`src/rtl/ramb4_rd_pkg.sv`:
```
// Shared definitions for the 4096x1 block-RAM stream reader.
package ramb4_rd_pkg;

  localparam int ADDR_W_DEF = 12;
  localparam int DEPTH      = 2 ** ADDR_W_DEF;

  typedef enum logic [1:0] {
    IDLE  = 2'd0,
    READ  = 2'd1,
    DRAIN = 2'd2,
    FIN   = 2'd3
  } rd_state_e;

endpackage

```
`src/rtl/ramb4_bit_packer.sv`:
```
// Packs a serial bit stream into WORD_W-bit words held in one output register
// with valid/ready; stall tells the reader that a bit issued now has no home.
module ramb4_bit_packer #(
  parameter int WORD_W    = 8,
  parameter bit LSB_FIRST = 1'b1
) (
  input  logic              CLK,
  input  logic              RST,
  input  logic              in_valid,
  input  logic              in_bit,
  input  logic              in_last,
  output logic              stall,
  output logic [WORD_W-1:0] m_data,
  output logic              m_valid,
  output logic              m_last,
  input  logic              m_ready
);

  localparam int FW = $clog2(WORD_W + 1);
  localparam logic [FW-1:0] FULL_L = FW'(WORD_W);
  localparam logic [FW-1:0] FONE_L = FW'(1);
  localparam logic [FW-1:0] FZERO_L = FW'(0);

  logic [WORD_W-1:0] acc_r, acc_s;
  logic [FW-1:0]     fill_r, fill_s, fill_n_s;
  logic              last_r, last_s;
  logic              flush_s, move_s, out_free_s;
  logic [WORD_W-1:0] data_r;
  logic              valid_r, mlast_r;

  // Merge the arriving bit, then decide whether the accumulator moves out.
  always_comb begin
    acc_s      = acc_r;
    fill_s     = in_valid ? (fill_r + FONE_L) : fill_r;
    last_s     = in_valid ? in_last : last_r;
    for (int k = 0; k < WORD_W; k++) begin
      acc_s[LSB_FIRST ? k : WORD_W-1-k] = (in_valid && (fill_r == FW'(k))) ?
        in_bit : acc_r[LSB_FIRST ? k : WORD_W-1-k];
    end
    out_free_s = !valid_r || m_ready;
    flush_s    = (fill_s == FULL_L) || last_s;
    move_s     = flush_s && out_free_s;
    fill_n_s   = move_s ? FZERO_L : fill_s;
    // A full word parked in the accumulator leaves no room for the next bit.
    stall      = (fill_n_s == FULL_L);
  end

  // Accumulator and output holding register.
  always_ff @(posedge CLK) begin
    if (RST) begin
      acc_r   <= {WORD_W{1'b0}};
      fill_r  <= FZERO_L;
      last_r  <= 1'b0;
      data_r  <= {WORD_W{1'b0}};
      valid_r <= 1'b0;
      mlast_r <= 1'b0;
    end else begin
      acc_r  <= move_s ? {WORD_W{1'b0}} : acc_s;
      fill_r <= fill_n_s;
      last_r <= move_s ? 1'b0 : last_s;
      if (move_s) begin
        data_r  <= acc_s;
        valid_r <= 1'b1;
        mlast_r <= last_s;
      end else if (valid_r && m_ready) begin
        valid_r <= 1'b0;
        mlast_r <= 1'b0;
      end else begin
        valid_r <= valid_r;
        mlast_r <= mlast_r;
      end
    end
  end

  assign m_data  = data_r;
  assign m_valid = valid_r;
  assign m_last  = mlast_r;

endmodule

```
`src/rtl/ramb4_s1_stream_reader.sv`:
```
// Reads LEN consecutive bits from a 4096x1 RAM starting at BASE and streams
// them out as packed words with full valid/ready backpressure.
module ramb4_s1_stream_reader
  import ramb4_rd_pkg::*;
#(
  parameter int ADDR_W    = ADDR_W_DEF,
  parameter int WORD_W    = 8,
  parameter bit LSB_FIRST = 1'b1
) (
  input  logic              CLK,
  input  logic              RST,
  input  logic              START,
  input  logic [ADDR_W-1:0] BASE,
  input  logic [ADDR_W:0]   LEN,
  output logic              BUSY,
  output logic              DONE,
  output logic [ADDR_W-1:0] RAM_ADDR,
  output logic              RAM_EN,
  output logic              RAM_WE,
  output logic              RAM_RST,
  input  logic              RAM_DO,
  output logic [WORD_W-1:0] M_DATA,
  output logic              M_VALID,
  input  logic              M_READY,
  output logic              M_LAST
);

  localparam logic [ADDR_W:0]   DEPTH_L  = {1'b1, {ADDR_W{1'b0}}};
  localparam logic [ADDR_W:0]   ONE_L    = {{ADDR_W{1'b0}}, 1'b1};
  localparam logic [ADDR_W:0]   ZERO_L   = {(ADDR_W+1){1'b0}};
  localparam logic [ADDR_W-1:0] ADDR_ONE = {{(ADDR_W-1){1'b0}}, 1'b1};

  rd_state_e         state_r, state_s;
  logic [ADDR_W-1:0] addr_r;
  logic [ADDR_W:0]   rem_r;
  logic              inflight_r, inflight_last_r;
  logic              busy_r, done_r;
  logic              stall_s, issue_s, last_acc_s;

  assign issue_s    = (state_r == READ) && !stall_s;
  assign last_acc_s = M_VALID && M_READY && M_LAST;

  // Next-state logic.
  always_comb begin
    state_s = state_r;
    case (state_r)
      IDLE: begin
        if (START) state_s = (LEN == ZERO_L) ? FIN : READ;
        else       state_s = IDLE;
      end
      READ: begin
        if (issue_s && (rem_r == ONE_L)) state_s = DRAIN;
        else                             state_s = READ;
      end
      DRAIN: begin
        if (last_acc_s) state_s = FIN;
        else            state_s = DRAIN;
      end
      FIN:     state_s = IDLE;
      default: state_s = IDLE;
    endcase
  end

  // State, address/remaining counters and the read-in-flight tracker.
  always_ff @(posedge CLK) begin
    if (RST) begin
      state_r         <= IDLE;
      addr_r          <= {ADDR_W{1'b0}};
      rem_r           <= ZERO_L;
      inflight_r      <= 1'b0;
      inflight_last_r <= 1'b0;
      busy_r          <= 1'b0;
      done_r          <= 1'b0;
    end else begin
      state_r         <= state_s;
      busy_r          <= (state_s != IDLE);
      done_r          <= (state_r == FIN);
      inflight_r      <= issue_s;
      inflight_last_r <= issue_s && (rem_r == ONE_L);
      if ((state_r == IDLE) && START) begin
        addr_r <= BASE;
        rem_r  <= (LEN > DEPTH_L) ? DEPTH_L : LEN;
      end else if (issue_s) begin
        addr_r <= addr_r + ADDR_ONE;
        rem_r  <= rem_r - ONE_L;
      end else begin
        addr_r <= addr_r;
        rem_r  <= rem_r;
      end
    end
  end

  ramb4_bit_packer #(
    .WORD_W   (WORD_W),
    .LSB_FIRST(LSB_FIRST)
  ) u_packer (
    .CLK     (CLK),
    .RST     (RST),
    .in_valid(inflight_r),
    .in_bit  (RAM_DO),
    .in_last (inflight_last_r),
    .stall   (stall_s),
    .m_data  (M_DATA),
    .m_valid (M_VALID),
    .m_last  (M_LAST),
    .m_ready (M_READY)
  );

  assign BUSY     = busy_r;
  assign DONE     = done_r;
  assign RAM_ADDR = addr_r;
  assign RAM_EN   = issue_s;
  assign RAM_WE   = 1'b0;
  assign RAM_RST  = 1'b0;

endmodule

```
`config.mk`:
```
export PLATFORM = ihp-sg13g2
export DESIGN_NAME = ramb4_s1_stream_reader
export DESIGN_NICKNAME = d
export VERILOG_FILES = /design/src/rtl/ramb4_rd_pkg.sv /design/src/rtl/ramb4_bit_packer.sv /design/src/rtl/ramb4_s1_stream_reader.sv
export SDC_FILE = /design/constraint.sdc
export NUM_CORES = 1
export LEC_CHECK = 0
export ABC_AREA = 0
export BUFFER_PORTS_ARGS = -buffer_cell sg13g2_buf_2
export CORE_ASPECT_RATIO = 0.8
export CORE_MARGIN = 30
export CORE_UTILIZATION = 50
export CTS_CLUSTER_DIAMETER = 120
export DETAILED_ROUTE_END_ITERATION = 12
export PLACE_DENSITY = 0.82
export SLEW_MARGIN = 20
export SYNTH_ARGS = -nofsm -noshare
export SYNTH_HDL_FRONTEND = slang
export SYNTH_SLANG_ARGS = --single-unit
```
`constraint.sdc`:
```
create_clock -name CLK -period 1.81 [get_ports CLK]
set_clock_uncertainty 0.1 [all_clocks]
set_input_delay 0.362 -clock CLK [delete_from_list [all_inputs] [get_ports CLK]]
set_output_delay 0.362 -clock CLK [all_outputs]
set_load 0.02 [all_outputs]
```
==> report_table.html <==
<table>
<tr><th>Metric</th><th>Value</th></tr>
<tr><th colspan="2">Setup path</th></tr>
<tr><td>Critical path endpoint category</td><td>primary output</td></tr>
<tr><td>CP max-delay cell</td><td>dfrbpq_1</td></tr>
<tr><td>Data arrival time of the critical path</td><td>~1.2 ns</td></tr>
<tr><td>Critical path, cell by cell</td><td>and4_1 &gt; a22oi_1 &gt; o21ai_1 &gt; inv_4 &gt; buf_2</td></tr>
<tr><td>Max stage delay on crit path</td><td>about 0.27 ns</td></tr>
<tr><td>Sort of element at the start of the critical path</td><td>register</td></tr>
<tr><td>Classification of the worst setup path</td><td>reg2out</td></tr>
<tr><td>Endpoint required time on the critical path</td><td>roughly 1.4 ns</td></tr>
<tr><td>Maximum net fanout on the critical path</td><td>7</td></tr>
<tr><td>Number of buffers and inverters on the critical path</td><td>2</td></tr>
<tr><td>Cell family contributing the most delay on the critical path</td><td>compound AO/OA/AOI/OAI gates</td></tr>
<tr><th colspan="2">Drt</th></tr>
<tr><td>Number of design rule violations left after detail routing</td><td>0</td></tr>
<tr><td>Number of nets still failing antenna checks after routing</td><td>0</td></tr>
<tr><td>Routed wire per std cell</td><td>approximately 25 um</td></tr>
<tr><td>Iter 0 DRT Violations</td><td>200</td></tr>
<tr><td>Initial DRT Pass Iterations</td><td>4</td></tr>
<tr><td>Number of vias per cell after detailed routing</td><td>between 5 and 6</td></tr>
<tr><td>Detailed-route via count</td><td>2752</td></tr>
<tr><td>Total wire length</td><td>11.72 mm</td></tr>
<tr><th colspan="2">Yosys</th></tr>
<tr><td>Cells taking the most area after synthesis</td><td>dfrbpq_1, a21oi_1, o21ai_1</td></tr>
<tr><td>Seq/Total Area, Yosys</td><td>0.4836</td></tr>
<tr><td>Number of synthesized register bits</td><td>54</td></tr>
<tr><td>Total number of yosys warnings</td><td>1</td></tr>
<tr><td>Netlist area before placement</td><td>about 5500 um^2</td></tr>
<tr><td>Flip-flop cell with the highest count after synthesis</td><td>dfrbpq_1</td></tr>
<tr><td>Synthesized netlist cell count</td><td>between 300 and 400</td></tr>
<tr><td>Distinct cell type count after synthesis</td><td>34</td></tr>
<tr><td>Post-Synthesis Mean Instance Area</td><td>between 15 and 20 um^2</td></tr>
<tr><td>Yosys top cell by area</td><td>dfrbpq_1</td></tr>
<tr><td>Area share of the largest cell type after synthesis</td><td>0.4836</td></tr>
<tr><th colspan="2">CTS</th></tr>
<tr><td>Clock edge transition at the registers on the reported setup and hold paths</td><td>~0.06 ns</td></tr>
<tr><td>Root Buffer Master</td><td>buf_4</td></tr>
<tr><td>Depth of the CTS H-tree</td><td>3</td></tr>
<tr><td>Longest Clk Path Bufs</td><td>2</td></tr>
<tr><td>CTS sink cnt</td><td>54</td></tr>
<tr><td>TritonCTS buffer count</td><td>9</td></tr>
<tr><td>Latest clock arrival within the worst-skew pair</td><td>~0.24 ns</td></tr>
<tr><td>Clock tree from TritonCTS</td><td>done</td></tr>
<tr><th colspan="2">Final layout</th></tr>
<tr><td>Most frequent cells in the layout</td><td>buf_2, dfrbpq_1, tiehi</td></tr>
<tr><td>Finished Layout Cells</td><td>about 470</td></tr>
<tr><td>Relative area change from synthesis to final layout</td><td>20.00%</td></tr>
<tr><td>Share of layout cells above drive strength 1</td><td>0.1522</td></tr>
<tr><td>Antenna fix cells</td><td>0</td></tr>
<tr><td>Most frequent standard cell in the layout excluding fill and tap cells</td><td>buf_2</td></tr>
<tr><td>Total number of nets in the final design</td><td>between 500 and 600</td></tr>
<tr><th colspan="2">Floorplanning</th></tr>
<tr><td># rows</td><td>24</td></tr>
<tr><td>Number of tap cells inserted</td><td>0</td></tr>
<tr><td>Ports</td><td>57</td></tr>
<tr><td>Die area</td><td>about 27000 um^2</td></tr>
<tr><td>Floorplan die width</td><td>about 180 um</td></tr>
<tr><td>Core area</td><td>between 10000 and 15000 um^2</td></tr>
<tr><td>Starting utilization of the core area</td><td>0.5170</td></tr>
<tr><td>Die Height</td><td>around 150 um</td></tr>
<tr><th colspan="2">Timing</th></tr>
<tr><td>Pins over their fanout limit</td><td>0</td></tr>
<tr><td>Setup repair after global routing missed its margin</td><td>false</td></tr>
<tr><td>Max-Slew Margin vs Limit</td><td>0.8364</td></tr>
<tr><td>Time the worst path needs with I/O delays and setup</td><td>approximately 1.7 ns</td></tr>
<tr><td>Slew Viols, Final</td><td>0</td></tr>
<tr><td>Worst-Margin Slew</td><td>between 0.4 and 0.5 ns</td></tr>
<tr><td>Setup TNS after final layout</td><td>0 ns</td></tr>
<tr><td>Final worst-path cycle share</td><td>0.9280</td></tr>
<tr><td>Peak Freq</td><td>between 500 and 600 MHz</td></tr>
<tr><td>Final Hold Vio Count</td><td>0</td></tr>
<tr><td>Setup Viol. Count Final</td><td>0</td></tr>
<tr><th colspan="2">GRT</th></tr>
<tr><td>Vias in the first global route</td><td>approximately 2800</td></tr>
<tr><td>Overflow left after global routing</td><td>0</td></tr>
<tr><td>Pin count of the biggest net entering global routing</td><td>9</td></tr>
<tr><td>Number of antenna violations at the first check in global routing</td><td>0</td></tr>
<tr><td>Total routing resource utilization after global routing</td><td>0.05820</td></tr>
<tr><td>Global-route wire length before repair</td><td>about 18 mm</td></tr>
<tr><th colspan="2">Power</th></tr>
<tr><td>Power Dens Cells</td><td>around 380 nW/um^2</td></tr>
<tr><td>P_leak</td><td>278.2 nW</td></tr>
<tr><td>Largest voltage drop on the vdd net</td><td>5.167 mV</td></tr>
<tr><td>Post-layout power</td><td>around 2.5 mW</td></tr>
<tr><th colspan="2">Placement</th></tr>
<tr><td>Last weighted congestion value of the routability-driven placer</td><td>between 0.4 and 0.5</td></tr>
<tr><td>Half-perimeter wire length of the detailed placement result</td><td>approximately 9.5 mm</td></tr>
<tr><td>Count of input and output buffers</td><td>54</td></tr>
<tr><td>Cell count after placement</td><td>around 450</td></tr>
<tr><th colspan="2">Job</th></tr>
<tr><td>Count of maximum capacitance violations</td><td>0</td></tr>
<tr><th colspan="2">Min path</th></tr>
<tr><td>Worst min path class</td><td>in2reg</td></tr>
<tr><th colspan="2">Run status</th></tr>
<tr><td>Status</td><td>completed</td></tr>
</table>
==> sequential cells by signal (all words and copies together), names as in the netlist, 2 cells and up <==
name and count:
u_packer.acc_r 8, state_r 2, RAM_ADDR 12, u_packer.fill_r 4
rem_r 13, u_packer.m_data 8
==> Yosys cell counts, types with 2 or more instances <==
cell,number
dfrbpq_1,54
a21oi_1,30
o21ai_1,28
nor3_1,20
nand2_1,19
nor2_1,18
and2_1,17
buf_1,17
nand3_1,16
nand2b_1,14
nor4_1,14
inv_1,10
mux2_1,10
xnor2_1,10
a221oi_1,7
nor2b_1,7
nand4_1,6
a22oi_1,5
and4_1,5
buf_8,4
or2_1,4
or4_1,4
xor2_1,3
a21o_1,2
and3_1,2
or3_1,2
==> final timing paths <==
path | from | end | slack [ns] | cells after the start
min reg2reg | u_packer.m_data[4] | u_packer.m_data[4] | 0.21 | 2
min | LEN[6] | rem_r[6] | 0.19 | 3
max reg2reg | u_packer.fill_r[0] | RAM_ADDR[9] | 0.28 | 7
max | u_packer.fill_r[0] | RAM_EN | 0.13 | 5
==> routing by layer <==
metal   GRT usage  up-vias  wire length (um)
Metal2     0.1439     1234              6417
Metal1          -     1460                 -
Metal4          0        0               220
Metal5          0        -                 0
Metal3    0.09396       58              5083
==> where the power goes <==
group / switching, mW / internal [mW] / total (mW)
Clock: 0.260 / 0.187 / 0.447
Sequential: 0.0426 / 1.69 / 1.73
Combinational: 0.179 / 0.118 / 0.298
Total: 0.482 / 2.00 / 2.48
==> cell families (layout without fill, tap and decap cells) <==
family	count (synthesis)	after routing	synth area share
mux	10	10	0.03317
simple gates	152	152	0.2624
buf+inv	32	115	0.05174
flops	54	54	0.4836
xor+xnor	13	13	0.03450
other cells	2	56	0.002653
compound gates	73	73	0.1320
==> stage by stage <==
| stage | hold slack, ns | util | instance area, um^2 | worst slack, ns |
|---|---|---|---|---|
| finish | 0.1872 | 0.6204 | 6565 | 0.1303 |
| global route | 0.1754 | 0.6204 | 6565 | 0.04656 |
| CTS | 0.1798 | 0.6147 | 6505 | 0.006452 |
| detailed placement | 0.2002 | 0.6013 | 6363 | 0.2182 |
| global placement | 0.1954 | 0.6013 | 6363 | 0.2908 |
| floorplan | 0.1870 | - | 5862 | 0.4152 |
==> area by class of cell <==
| cell class | instances | area, um^2 |
|---|---|---|
| Clock inverter | 2 | 10.89 |
| Sequential cell | 54 | 2645 |
| Fill cell | 571 | 4017 |
| Clock buffer | 9 | 130.6 |
| Multi-Input combinational cell | 248 | 2527 |
| Tie cell | 56 | 406.4 |
| Inverter | 11 | 65.32 |
| Timing Repair Buffer | 93 | 778.4 |
==> tightest hold or removal path: stages <==
cell	delay (ns)
buf_2	0.06
nand3_1	0.04
o21ai_1	0.04
==> repair_timing <==
action	in CTS	in global routing
resized for setup	0	1
endpoints found under the setup margin	0	1
hold buffers	0	0
setup buffers	0	8
Note: power is estimated with default switching activity, not from simulation.
